### src/rtl/nn_node_mac.sv
// nn_node_mac: streaming fixed-point neuron node.
//
// Accepts one (in_data, in_weight) beat per cycle over a valid/ready handshake.
// Signed products accumulate into an overflow-free accumulator seeded with
// the bias aligned to the product Q format. After N_INPUTS beats the sum is
// rescaled, saturated to DATA_W bits and, optionally, passed through ReLU.
//
// Optional feature macro: NN_NODE_RELU_EN
//   defined   -> negative results clamp to 0 (hidden-layer node)
//   undefined -> signed saturated result passes through (output-layer node)
//
// Ports:
//   clk        clock, rising edge
//   rst        asynchronous active-high reset
//   start      begin an evaluation (honoured only when idle)
//   bias       node bias, sampled on the accepted start cycle
//   in_valid   in_data/in_weight valid
//   in_ready   node accepts a beat this cycle
//   in_data    activation from previous layer
//   in_weight  weight paired with in_data
//   out_valid  out_data holds a finished result
//   out_ready  consumer takes the result
//   out_data   node result
//   busy       high whenever the node is not idle
module nn_node_mac #(
  parameter int unsigned DATA_W    = 32,
  parameter int unsigned FRAC_BITS = 16,
  parameter int unsigned N_INPUTS  = 784
) (
  input  logic              clk,
  input  logic              rst,
  input  logic              start,
  input  logic [DATA_W-1:0] bias,
  input  logic              in_valid,
  output logic              in_ready,
  input  logic [DATA_W-1:0] in_data,
  input  logic [DATA_W-1:0] in_weight,
  output logic              out_valid,
  input  logic              out_ready,
  output logic [DATA_W-1:0] out_data,
  output logic              busy
);

  // Wide enough for N_INPUTS worst-case products plus the aligned bias.
  localparam int unsigned ACC_W  = 2 * DATA_W + $clog2(N_INPUTS) + 1;
  localparam int unsigned PROD_W = 2 * DATA_W;
  localparam int unsigned CNT_W  = (N_INPUTS > 1) ? $clog2(N_INPUTS) : 1;

  localparam logic [CNT_W-1:0] LastBeat = CNT_W'(N_INPUTS - 1);

  localparam logic signed [ACC_W-1:0] SatMax =
      {{(ACC_W - DATA_W + 1){1'b0}}, {(DATA_W - 1){1'b1}}};
  localparam logic signed [ACC_W-1:0] SatMin =
      {{(ACC_W - DATA_W + 1){1'b1}}, {(DATA_W - 1){1'b0}}};

  typedef enum logic [1:0] {
    StIdle,
    StAccum,
    StFinish,
    StDone
  } state_e;

  state_e                    state_q, state_d;
  logic signed [ACC_W-1:0]   acc_q, acc_d;
  logic [CNT_W-1:0]          count_q, count_d;
  logic [DATA_W-1:0]         out_q, out_d;

  logic signed [DATA_W-1:0]  data_s, weight_s, bias_s;
  logic signed [PROD_W-1:0]  prod;
  logic signed [ACC_W-1:0]   bias_aligned;
  logic signed [ACC_W-1:0]   res;
  logic signed [DATA_W-1:0]  res_sat;
  logic        [DATA_W-1:0]  res_act;

  always_comb begin
    data_s       = signed'(in_data);
    weight_s     = signed'(in_weight);
    bias_s       = signed'(bias);
    prod         = PROD_W'(data_s) * PROD_W'(weight_s);
    // Bias is in DATA_W Q format; products carry 2*FRAC_BITS fraction bits.
    bias_aligned = ACC_W'(bias_s) <<< FRAC_BITS;
  end

  // Rescale (floor), saturate, activate.
  always_comb begin
    res = acc_q >>> FRAC_BITS;
    if (res > SatMax) begin
      res_sat = SatMax[DATA_W-1:0];
    end else if (res < SatMin) begin
      res_sat = SatMin[DATA_W-1:0];
    end else begin
      res_sat = res[DATA_W-1:0];
    end
`ifdef NN_NODE_RELU_EN
    res_act = res_sat[DATA_W-1] ? '0 : res_sat;
`else
    res_act = res_sat;
`endif
  end

  always_comb begin
    state_d = state_q;
    acc_d   = acc_q;
    count_d = count_q;
    out_d   = out_q;
    unique case (state_q)
      StIdle: begin
        if (start) begin
          acc_d   = bias_aligned;
          count_d = '0;
          state_d = StAccum;
        end
      end
      StAccum: begin
        if (in_valid) begin
          acc_d   = acc_q + ACC_W'(prod);
          count_d = count_q + CNT_W'(1);
          if (count_q == LastBeat) begin
            state_d = StFinish;
          end
        end
      end
      StFinish: begin
        out_d   = res_act;
        state_d = StDone;
      end
      StDone: begin
        if (out_ready) begin
          state_d = StIdle;
        end
      end
      default: state_d = StIdle;
    endcase
  end

  always_ff @(posedge clk or posedge rst) begin
    if (rst) begin
      state_q <= StIdle;
      acc_q   <= '0;
      count_q <= '0;
      out_q   <= '0;
    end else begin
      state_q <= state_d;
      acc_q   <= acc_d;
      count_q <= count_d;
      out_q   <= out_d;
    end
  end

  assign in_ready  = (state_q == StAccum);
  assign out_valid = (state_q == StDone);
  assign busy      = (state_q != StIdle);
  assign out_data  = out_q;

endmodule

### config.mk
export PLATFORM = ihp-sg13g2
export DESIGN_NAME = nn_node_mac
export DESIGN_NICKNAME = d
export VERILOG_FILES = /design/src/rtl/nn_node_mac.sv
export SDC_FILE = /design/constraint.sdc
export NUM_CORES = 2
export LEC_CHECK = 0
export ABC_CLOCK_PERIOD_IN_PS = 5200
export BUFFER_PORTS_ARGS = -buffer_cell sg13g2_buf_4
export CAP_MARGIN = 5
export CORE_MARGIN = 25
export CORE_UTILIZATION = 62
export CTS_BUF_LIST = sg13g2_buf_4
export DETAILED_ROUTE_END_ITERATION = 12
export PLACE_DENSITY = 0.84
export SLEW_MARGIN = 20
export SYNTH_ARGS = -nofsm -noshare
export SYNTH_HDL_FRONTEND = slang
export SYNTH_SLANG_ARGS = --single-unit
### constraint.sdc
create_clock -name clk -period 5.2 [get_ports clk]
set_input_delay 0.52 -clock clk [delete_from_list [all_inputs] [get_ports clk]]
set_output_delay 0.52 -clock clk [all_outputs]
set_load 0.005 [all_outputs]
### ihp-sg13g2_excerpts/config.mk
# From ihp-sg13g2/config.mk (excerpt)
# A value set with ?= is a default, which the design's own settings replace.
export DONT_USE_CELLS += \
sg13g2_lgcp_1 \
sg13g2_sighold \
sg13g2_slgcp_1 \
sg13g2_dfrbp_2
export CORE_MARGIN ?= 17.5
export PLACE_DENSITY ?= 0.65
export MIN_ROUTING_LAYER    ?= Metal2
export MAX_ROUTING_LAYER    ?= Metal5
### ihp-sg13g2_excerpts/tech.lef
# From ihp-sg13g2/lef/sg13g2_tech.lef (excerpt)
LAYER Metal2
  TYPE ROUTING ;
  DIRECTION VERTICAL ;
  PITCH 0.48 ;
  WIDTH 0.20 ;
END Metal2
LAYER Metal3
  TYPE ROUTING ;
  DIRECTION HORIZONTAL ;
  PITCH 0.42 ;
  WIDTH 0.20 ;
END Metal3
LAYER Metal4
  TYPE ROUTING ;
  DIRECTION VERTICAL ;
  PITCH 0.48 ;
  WIDTH 0.20 ;
END Metal4
LAYER Metal5
  TYPE ROUTING ;
  DIRECTION HORIZONTAL ;
  PITCH 0.42 ;
  WIDTH 0.20 ;
END Metal5
# From ihp-sg13g2/lef/sg13g2_stdcell.lef (excerpt)
SITE CoreSite
  CLASS CORE ;
  SIZE 0.48 BY 3.78 ;
END CoreSite
### ihp-sg13g2_excerpts/setRC.tcl
# From ihp-sg13g2/setRC.tcl (excerpt)
# Resistance in kohm and capacitance in pF, per um of wire. Final timing uses extracted values instead.
set_layer_rc -layer Metal2 -resistance 2.53519E-03 -capacitance 1.69121E-04
set_layer_rc -layer Metal3 -resistance 1.54329E-03 -capacitance 1.82832E-04
set_layer_rc -layer Metal4 -resistance 6.31424E-04 -capacitance 1.66454E-04
set_layer_rc -layer Metal5 -resistance 6.84051E-04 -capacitance 8.57431E-05
set_wire_rc -signal -resistance 2.07259E-03 -capacitance 1.73072E-04
set_wire_rc -clock -resistance 2.48603E-03 -capacitance 1.44812E-04
### ihp-sg13g2_excerpts/cells.lib
/* Parts of the Liberty data used for synthesis and timing (excerpt, values as in the source). It
   holds, for a selection of cell families, the type with the most total area after synthesis. Some
   cells of the worst setup path after layout are included. Some of that path's arcs have their
   delay table, with only the index points near the path's slews and loads. Everything else is left
   out. */
/* ihp-sg13g2/lib/sg13g2_stdcell_typ_1p20V_25C.lib */
library (sg13g2_stdcell_typ_1p20V_25C) {
  delay_model : table_lookup;
  capacitive_load_unit (1,pf);
  leakage_power_unit : "1pW";
  time_unit : "1ns";
  voltage_unit : "1V";
  nom_temperature : 25;
  nom_voltage : 1.2;
  operating_conditions (sg13g2_stdcell_typ_1p20V_25C) {
    process : 1;
    temperature : 25;
    voltage : 1.2;
  }
  lu_table_template (TIMING_DELAY_7x7ds1) {
    variable_1 : input_net_transition;
    variable_2 : total_output_net_capacitance;
  }
  cell (sg13g2_a21oi_1) {
    area : 9.072;
    cell_leakage_power : 114.477;
    pin (Y) {
      direction : "output";
      function : "!((A1*A2)+B1)";
    }
    pin (A1) {
      direction : "input";
      capacitance : 0.00301392;
    }
    pin (A2) {
      direction : "input";
      capacitance : 0.00304949;
    }
    pin (B1) {
      direction : "input";
      capacitance : 0.00287829;
    }
  }
  cell (sg13g2_a21oi_2) {
    area : 14.5152;
    pin (Y) {
      direction : "output";
      function : "!((A1*A2)+B1)";
      timing () {
        related_pin : "A1";
        timing_sense : negative_unate;
        timing_type : combinational;
        cell_fall (TIMING_DELAY_7x7ds1) {
          index_1 ("0.0186, 0.0966");
          index_2 ("0.001, 0.0468, 0.078");
          values ( \
            "0.0360945, 0.133629, 0.197825", \
            "0.0637239, 0.17566, 0.240317" \
          );
        }
      }
    }
    pin (A1) {
      direction : "input";
      capacitance : 0.00581304;
    }
    pin (A2) {
      direction : "input";
      capacitance : 0.00608028;
    }
    pin (B1) {
      direction : "input";
      capacitance : 0.00564011;
    }
  }
  cell (sg13g2_and2_1) {
    area : 9.072;
    pin (X) {
      direction : "output";
      function : "(A*B)";
      timing () {
        related_pin : "A";
        timing_sense : positive_unate;
        timing_type : combinational;
        cell_fall (TIMING_DELAY_7x7ds1) {
          index_1 ("0.174, 0.3294, 0.6408");
          index_2 ("0.001, 0.0234, 0.039");
          values ( \
            "0.110853, 0.169767, 0.205039", \
            "0.140165, 0.202738, 0.237988", \
            "0.17905, 0.249424, 0.284744" \
          );
        }
      }
    }
    pin (A) {
      direction : "input";
      capacitance : 0.00254256;
    }
    pin (B) {
      direction : "input";
      capacitance : 0.00253612;
    }
  }
  cell (sg13g2_buf_1) {
    area : 7.2576;
    pin (X) {
      direction : "output";
      function : "A";
      timing () {
        related_pin : "A";
        timing_sense : positive_unate;
        timing_type : combinational;
        cell_rise (TIMING_DELAY_7x7ds1) {
          index_1 ("0.174, 0.3294");
          index_2 ("0.001, 0.0234, 0.039");
          values ( \
            "0.103788, 0.170779, 0.214343", \
            "0.132908, 0.202704, 0.246186" \
          );
        }
      }
    }
    pin (A) {
      direction : "input";
      capacitance : 0.00226339;
    }
  }
  cell (sg13g2_nand2_1) {
    area : 7.2576;
    cell_leakage_power : 81.2456;
    pin (Y) {
      direction : "output";
      function : "!(A*B)";
    }
    pin (A) {
      direction : "input";
      capacitance : 0.00288593;
    }
    pin (B) {
      direction : "input";
      capacitance : 0.00297812;
    }
  }
  cell (sg13g2_nor2b_2) {
    area : 12.7008;
    pin (Y) {
      direction : "output";
      function : "!(A+!B_N)";
      timing () {
        related_pin : "A";
        timing_sense : negative_unate;
        timing_type : combinational;
        cell_fall (TIMING_DELAY_7x7ds1) {
          index_1 ("0.0966, 0.174");
          index_2 ("0.001, 0.0468, 0.078");
          values ( \
            "0.0392955, 0.122412, 0.161426", \
            "0.0494213, 0.157155, 0.202748" \
          );
        }
      }
    }
    pin (A) {
      direction : "input";
      capacitance : 0.00567165;
    }
    pin (B_N) {
      direction : "input";
      capacitance : 0.00268047;
    }
  }
  cell (sg13g2_o21ai_1) {
    area : 9.072;
    cell_leakage_power : 126.64;
    pin (Y) {
      direction : "output";
      function : "!((A1+A2)*B1)";
    }
    pin (A1) {
      direction : "input";
      capacitance : 0.00337155;
    }
    pin (A2) {
      direction : "input";
      capacitance : 0.0033406;
    }
    pin (B1) {
      direction : "input";
      capacitance : 0.00320963;
    }
  }
  cell (sg13g2_xnor2_1) {
    area : 14.5152;
    cell_leakage_power : 194.767;
    pin (Y) {
      direction : "output";
      function : "!(A^B)";
    }
    pin (A) {
      direction : "input";
      capacitance : 0.00562179;
    }
    pin (B) {
      direction : "input";
      capacitance : 0.00508831;
    }
  }
}
Word level (Yosys, flattened, before mapping). Index checks and enable logic that the tools add are counted.

Register bits after elaboration: 119. Input bits: 101. Logic and storage cells: 35.

Equality and inequality tests: 8. Muxes and demuxes: 13. Multiply operators: 1. Magnitude comparators: 2. Reduce and logical (&&, ||, !) cells: 5. Add/sub/neg operators: 2.

Operators with widths (count): 2-to-1 mux 75 bit (2); case mux 75 bit (2 select lines) (1); adder 75 x 64 -> 75 bit (1); multiplier 32 x 32 -> 64 bit (1); 2-to-1 mux 32 bit (2); > comparator 59 x 32 -> 1 bit (second input constant) (1); less-than comparator 59 x 32 -> 1 bit (second input constant) (1); 2-to-1 mux 10 bit (2); case mux 10 bit (2 select lines) (1); adder 10 x 1 -> 10 bit (second input constant) (1); == test 10 bit (second input constant) (1); 2-to-1 mux 2 bit (4); case mux 2 bit (4 select lines) (1); == test 2 bit (second input constant) (2); inequality test 2 x 1 -> 1 bit (second input constant) (2); inequality test 2 bit (second input constant) (2); AND reduction 4 bit (1); nonzero test 2 bit (2); AND reduction 3 bit (1); == test 2 x 1 -> 1 bit (second input constant) (1); logical NOT 2 bit (1).

Depth between registers and ports, before layout.
Word-level depth: 4. Mapped depth: 49. Mapped depth without buffers: 36.

Least setup slack after synthesis. Ideal clock, no wire load.

Path type: input to register. Start: input in_data[7]. End: register acc_q[67]. Stages: 42. Path slack: -0.052 ns. Library setup time: 0.125 ns. Arrival time: 5.127 ns. Path buffers: 7. Required time: 5.075 ns. Cells stage by stage: buf_8 -> buf_16 -> buf_16 -> buf_16 -> nand4_1 -> o21ai_1 -> buf_2 -> xor2_1 -> xnor2_1 -> nand3_1 -> a21oi_2 -> xnor2_1 -> xor2_1 -> o21ai_1 -> a221oi_1 -> xnor2_1 -> xnor2_1 -> buf_4 -> [6 not listed] -> nor4_2 -> nor3_2 -> nor3_1 -> o21ai_1 -> buf_2 -> a21o_2 -> a21oi_2 -> o21ai_1 -> and2_1 -> nor2_1 -> o21ai_1 -> a21oi_2 -> o21ai_1 -> a21o_1 -> a21oi_1 -> xor2_1 -> a22oi_1 -> nand2_1.

Cells in the longest elaborated chain, start to end: 4.

RTL lines: start: declaration (RTL line 36) `input logic [DATA_W-1:0] in_data,`; multiplier 32 x 32 -> 64 bit (RTL line 79) `prod = PROD_W'(data_s) * PROD_W'(weight_s);`; adder 75 x 64 -> 75 bit (RTL line 116) `acc_d = acc_q + ACC_W'(prod);`; 2-to-1 mux 75 bit (RTL line 115) `if (in_valid) begin`; case mux 75 bit (2 select lines) (RTL line 106) `unique case (state_q)`; end signal: assignment (RTL line 139) `acc_q <= '0;`; end signal: assignment (RTL line 144) `acc_q <= acc_d;`; end: declaration (RTL line 64) `logic signed [ACC_W-1:0] acc_q, acc_d;`.

No other way between the ends. The select of a mux whose other input is x is not followed. A chain may end at the register's enable or synchronous reset.

Worst setup path after layout.
Start: input in_weight[1]. End: register acc_q[73].

Cells in the longest elaborated chain, start to end: 4.

RTL lines: start: declaration (RTL line 37) `input logic [DATA_W-1:0] in_weight,`; multiplier 32 x 32 -> 64 bit (RTL line 79); adder 75 x 64 -> 75 bit (RTL line 116); 2-to-1 mux 75 bit (RTL line 115); case mux 75 bit (2 select lines) (RTL line 106).

No other way between the ends. The select of a mux whose other input is x is not followed.

Cells and area after synthesis, for the excerpt's cell types.
Cells by type: xnor2_1 (count 1795, area 26054.8 µm²); nand2_1 (count 1840, area 13354.0 µm²); o21ai_1 (count 1324, area 12011.3 µm²); a21oi_1 (count 771, area 6994.5 µm²); buf_1 (count 783, area 5682.7 µm²); and2_1 (count 277, area 2512.9 µm²); a21oi_2 (count 24, area 348.4 µm²); nor2b_2 (count 6, area 76.2 µm²); other types (33) (count 4819, area 59981.7 µm²); total (count 11639, area 127016.5 µm²).

Slew, load and delay along the final worst setup path. Extracted parasitics: loads include the wires, and delays are computed at the effective capacitance, not at the whole load.

Path type: input to register. Arrival at the input port: 0.5200 ns.

Arc by arc: buf_8 (pins A->X, transitions rise->rise, input wire delay 0.0001 ns, input transition 0.0003 ns, load 0.1112 pF, cell delay 0.0872 ns, output arrival 0.6073 ns); buf_8 (pins A->X, transitions rise->rise, input wire delay 0.0057 ns, input transition 0.0674 ns, load 0.0511 pF, cell delay 0.0984 ns, output arrival 0.7115 ns); xnor2_1 (pins B->Y, transitions rise->rise, input wire delay 0.0026 ns, input transition 0.0394 ns, load 0.0334 pF, cell delay 0.2474 ns, output arrival 0.9615 ns); buf_1 (pins A->X, transitions rise->rise, input wire delay 0.0003 ns, input transition 0.2948 ns, load 0.0138 pF, cell delay 0.1657 ns, output arrival 1.1274 ns); nor2_1 (pins B->Y, transitions rise->fall, input wire delay 0.0003 ns, input transition 0.0697 ns, load 0.0134 pF, cell delay 0.0734 ns, output arrival 1.2011 ns); xnor2_1 (pins B->Y, transitions fall->fall, input wire delay 0.0003 ns, input transition 0.0656 ns, load 0.0308 pF, cell delay 0.2135 ns, output arrival 1.4148 ns); a221oi_1 (pins B1->Y, transitions fall->rise, input wire delay 0.0012 ns, input transition 0.2008 ns, load 0.0243 pF, cell delay 0.3682 ns, output arrival 1.7842 ns); or3_1 (pins B->X, transitions rise->rise, input wire delay 0.0003 ns, input transition 0.3559 ns, load 0.0238 pF, cell delay 0.2407 ns, output arrival 2.0252 ns); nand3_1 (pins B->Y, transitions rise->fall, input wire delay 0.0008 ns, input transition 0.1053 ns, load 0.0161 pF, cell delay 0.1790 ns, output arrival 2.2050 ns); and2_1 (pins A->X, transitions fall->fall, input wire delay 0.0003 ns, input transition 0.1783 ns, load 0.0072 pF, cell delay 0.1279 ns, output arrival 2.3332 ns); xnor2_1 (pins A->Y, transitions fall->rise, input wire delay 0.0001 ns, input transition 0.0365 ns, load 0.0333 pF, cell delay 0.2502 ns, output arrival 2.5834 ns); xnor2_1 (pins B->Y, transitions rise->rise, input wire delay 0.0012 ns, input transition 0.2945 ns, load 0.0158 pF, cell delay 0.2343 ns, output arrival 2.8189 ns); [18 not listed]; a21oi_2 (pins A1->Y, transitions fall->rise, input wire delay 0.0004 ns, input transition 0.0446 ns, load 0.0052 pF, cell delay 0.0636 ns, output arrival 5.7074 ns); nand2b_2 (pins A_N->Y, transitions rise->rise, input wire delay 0.0000 ns, input transition 0.0672 ns, load 0.0143 pF, cell delay 0.1124 ns, output arrival 5.8199 ns); a21oi_2 (pins A1->Y, transitions rise->fall, input wire delay 0.0002 ns, input transition 0.0464 ns, load 0.0104 pF, cell delay 0.0670 ns, output arrival 5.8871 ns); o21ai_1 (pins A1->Y, transitions fall->rise, input wire delay 0.0001 ns, input transition 0.0593 ns, load 0.0173 pF, cell delay 0.1968 ns, output arrival 6.0840 ns); a21o_2 (pins A2->X, transitions rise->rise, input wire delay 0.0004 ns, input transition 0.2188 ns, load 0.0166 pF, cell delay 0.1882 ns, output arrival 6.2726 ns); a22oi_1 (pins B1->Y, transitions rise->fall, input wire delay 0.0004 ns, input transition 0.0528 ns, load 0.0141 pF, cell delay 0.1081 ns, output arrival 6.3810 ns); a221oi_1 (pins C1->Y, transitions fall->rise, input wire delay 0.0002 ns, input transition 0.1071 ns, load 0.0067 pF, cell delay 0.1356 ns, output arrival 6.5168 ns); nor2b_2 (pins A->Y, transitions rise->fall, input wire delay 0.0001 ns, input transition 0.1503 ns, load 0.0169 pF, cell delay 0.0808 ns, output arrival 6.5977 ns); o21ai_1 (pins A2->Y, transitions fall->rise, input wire delay 0.0004 ns, input transition 0.0565 ns, load 0.0103 pF, cell delay 0.1394 ns, output arrival 6.7375 ns); a21oi_1 (pins A1->Y, transitions rise->fall, input wire delay 0.0002 ns, input transition 0.1374 ns, load 0.0105 pF, cell delay 0.1280 ns, output arrival 6.8658 ns); xnor2_1 (pins A->Y, transitions fall->fall, input wire delay 0.0002 ns, input transition 0.0944 ns, load 0.0049 pF, cell delay 0.1227 ns, output arrival 6.9886 ns); o21ai_1 (pins A2->Y, transitions fall->rise, input wire delay 0.0000 ns, input transition 0.0557 ns, load 0.0030 pF, cell delay 0.0869 ns, output arrival 7.0756 ns).

Arrival time: 7.0756 ns. Required time: 5.4736 ns. Path slack: -1.6020 ns.

==> results.json <==
{
  "io_buffer_count": 135,
  "r2r_slack_ns": -1.18,
  "synth.top_cell.area_share_pct": 20.5,
  "antennaDiodeCount": 0,
  "slew_viol_final": 0,
  "syn_avg_cell_area_sq_um": 10.9,
  "netlist_instances": 11600,
  "final_util_pct": 76.7,
  "hold_path.class": "flip-flop to flip-flop",
  "coreArea_sq_um": 203000,
  "dr.first_iter.drc_count": 18500,
  "metal4_length_mm": 168,
  "drt_first_pass_iters": 9,
  "nWellTaps": 0,
  "crit_type": "input port to flip-flop",
  "cts-root-buf": "buf_4",
  "ant_nets": 0,
  "grt_max_degree": 17,
  "holdPathStages": 2,
  "rsz0062_at_grt": "true",
  "dp_hpwl_mm": 334,
  "synth-seq-cells": 119,
  "critPathRequiredTime_ns": 5.47,
  "antenna_found_initial": 0,
  "clock_sinks": 119,
  "synth_area_leaders": "xnor2_1 (21%), nand2_1 (11%), o21ai_1 (9.5%)",
  "wl_per_cell_um": 33.2,
  "cp_top_family": "compound AO/OA/AOI/OAI gates",
  "wl_metal3_mm": 151,
  "ys_types": 41,
  "violations": "fanout limit, setup timing",
  "wirelength_mm": 508,
  "ys_seq_area_share_pct": 4.59,
  "path_buf_inv": 8,
  "max_slew.worst_pin.slew_ns": 0.548,
  "nets": 15400,
  "path_clk_slew_ns": 0.04,
  "setup_ws_ns": -1.60,
  "row_count": 119,
  "io_pins": 136,
  "synth_ff_type": "dfrbpq_1",
  "die_area_sq_um": 253000,
  "min_period_ns": 6.80,
  "drive_above_1_share_pct": 8.72,
  "finalSetupViolCount": 47,
  "start_util_pct": 62.5,
  "clkLatencyLatePin_ns": 0.41,
  "max_stage_delay_ns": 0.37,
  "clk_path_buf_depth": 3,
  "place_congestion": 0.567,
  "critPathMaxFanout": 7,
  "status": "complete, but fails checks",
  "grt_usage_pct": 20.7,
  "grt_pass1_vias": 91300,
  "cts_tree": "done",
  "die_x_um": 503,
  "viasPerCell": 7.61,
  "arrival_ns": 7.08,
  "timing.reg2reg.worst_path_depth": 41,
  "hold_start": "out_data[18]",
  "critical_path.startpoint_type": "input port",
  "fillers": 7162,
  "reg2reg_to": "acc_q[73]",
  "hold_viol_final": 0,
  "grt_first_pass_wirelength_mm": 637,
  "synth_warnings": 1,
  "skew_ns": 0.0261,
  "drv_cap": 0,
  "critPathMostFrequentCell": "xnor2_1",
  "r2r_start": "acc_q[26]",
  "slew-limit-headroom_pct": 78.2,
  "holdPathEnd": "out_data[18]",
  "yosysTopAreaCell": "xnor2_1",
  "drc_errors": 0,
  "grt-ovfl-total": 0,
  "chipHeight_um": 503,
  "drv_fanout": 1,
  "wl_metal2_mm": 183,
  "cp-end-kind": "flip-flop",
  "via_count": 117000,
  "syn_to_final_growth_pct": 22.8,
  "fin_crit_sh_pct": 131,
  "fmax_mhz": 147,
  "netlist_area_sq_um": 127000,
  "cp_slowest_cell": "a221oi_1",
  "h-tree-depth": 5,
  "cts_buffers": 49,
  "syn_nets": 11700
}
## cells in the final DEF, fill, tap and decap left out, types with 283 or more instances in the layout
master	Yosys	final
a22oi_1	302	302
xor2_1	606	606
buf_1	783	4091
a21oi_1	771	705
nor2_1	739	721
nand2_1	1840	1791
xnor2_1	1795	1795
a21o_1	286	283
o21ai_1	1324	1324
buf_2	260	530
## cells in the mapped netlist, drive strengths merged (224+ instances only)
cell       n
a21o     289
a21oi    795
a22oi    302
and2     277
buf     1482
inv      276
nand2   1861
nand2b   246
nand3    224
nand4    229
nor2     744
o21ai   1324
or2      265
xnor2   1795
xor2     606
## per-stage QoR
step                instance area [sq um]  setup TNS, ns  hold WS [ns]  setup slack [ns]  cells
floorplan                          127000      -0.000988         0.270         -0.000988  11600
global placement                   149000          -9.34         0.279            -0.820  14800
detailed placement                 149000         -22.67         0.281             -1.33  14800
CTS                                151000          -5.25         0.292            -0.556  15000
global route                       156000         -36.84         0.303             -1.60  15300
finish                             156000         -38.26         0.293             -1.60  15300
## layer usage
metal | part of all wire (%) | vias up | global-route usage, %
Metal1 | - | 45700 | -
Metal5 | 1.4 | - | 0.0188
Metal3 | 30 | 19400 | 22.6
Metal2 | 36 | 49600 | 52.6
Metal4 | 33 | 1844 | 11.8
## sequential cells by signal, summed over array words and instances (netlist names)
| register | flops |
|---|---|
| state_q | 2 |
| count_q | 10 |
| acc_q | 75 |
| out_data | 32 |
## worst max-delay path by stage
stage | start | endpoint | slack, ns | depth (start not counted)
after global routing | in_weight[14] | acc_q[73] | -1.60 | 46
after floorplan | in_data[7] | acc_q[67] | -0.001 | 43
after CTS | in_data[28] | acc_q[73] | -0.56 | 43
after global placement | in_weight[2] | acc_q[74] | -0.82 | 44
final | in_weight[1] | acc_q[73] | -1.60 | 42
after detailed placement | in_weight[14] | acc_q[74] | -1.33 | 45
## cell families (layout without fill, tap and decap cells)
family	after synthesis	after routing	share of synthesized area [%]
AOI/OAI and AO/OA	2847	2847	22.3
xor gates and xnor gates	2401	2401	27.4
buffers and inverters	1758	5436	15.4
DFF	119	119	4.59
muxes	52	52	0.743
and+or+nand+nor	4462	4462	29.6
## worst reg2reg max path: cells and delay by family, from the launching register on
kind,cells,stage delay [ns]
DFF,1,0.29
and+or+nand+nor,10,1.23
xor gates and xnor gates,6,1.18
buffers and inverters,9,1.22
AOI/OAI and AO/OA,16,2.36
## cell type report
type	instances	area, sq um	share of cell area [%]
clock inverters	9	49.0	0.0314
repair buffers	5102	45300	29.1
multi-input cells	9762	103000	65.8
flip-flops and latches	119	5830	3.74
inverters	276	1510	0.966
clock buffers	49	711	0.456
## repair_timing
| item | 4_1_cts | 5_1_grt |
|---|---|---|
| resized for setup | 81 | 351 |
| hold buffers | 0 | 0 |
| setup buffers | 176 | 358 |
| cloned | 0 | 0 |
| endpoints found under the setup margin | 22 | 41 |
| pin swaps | 167 | 534 |
Power is not shown: default switching activity piles up to over one toggle a cycle in this logic, so the estimate is an artifact.
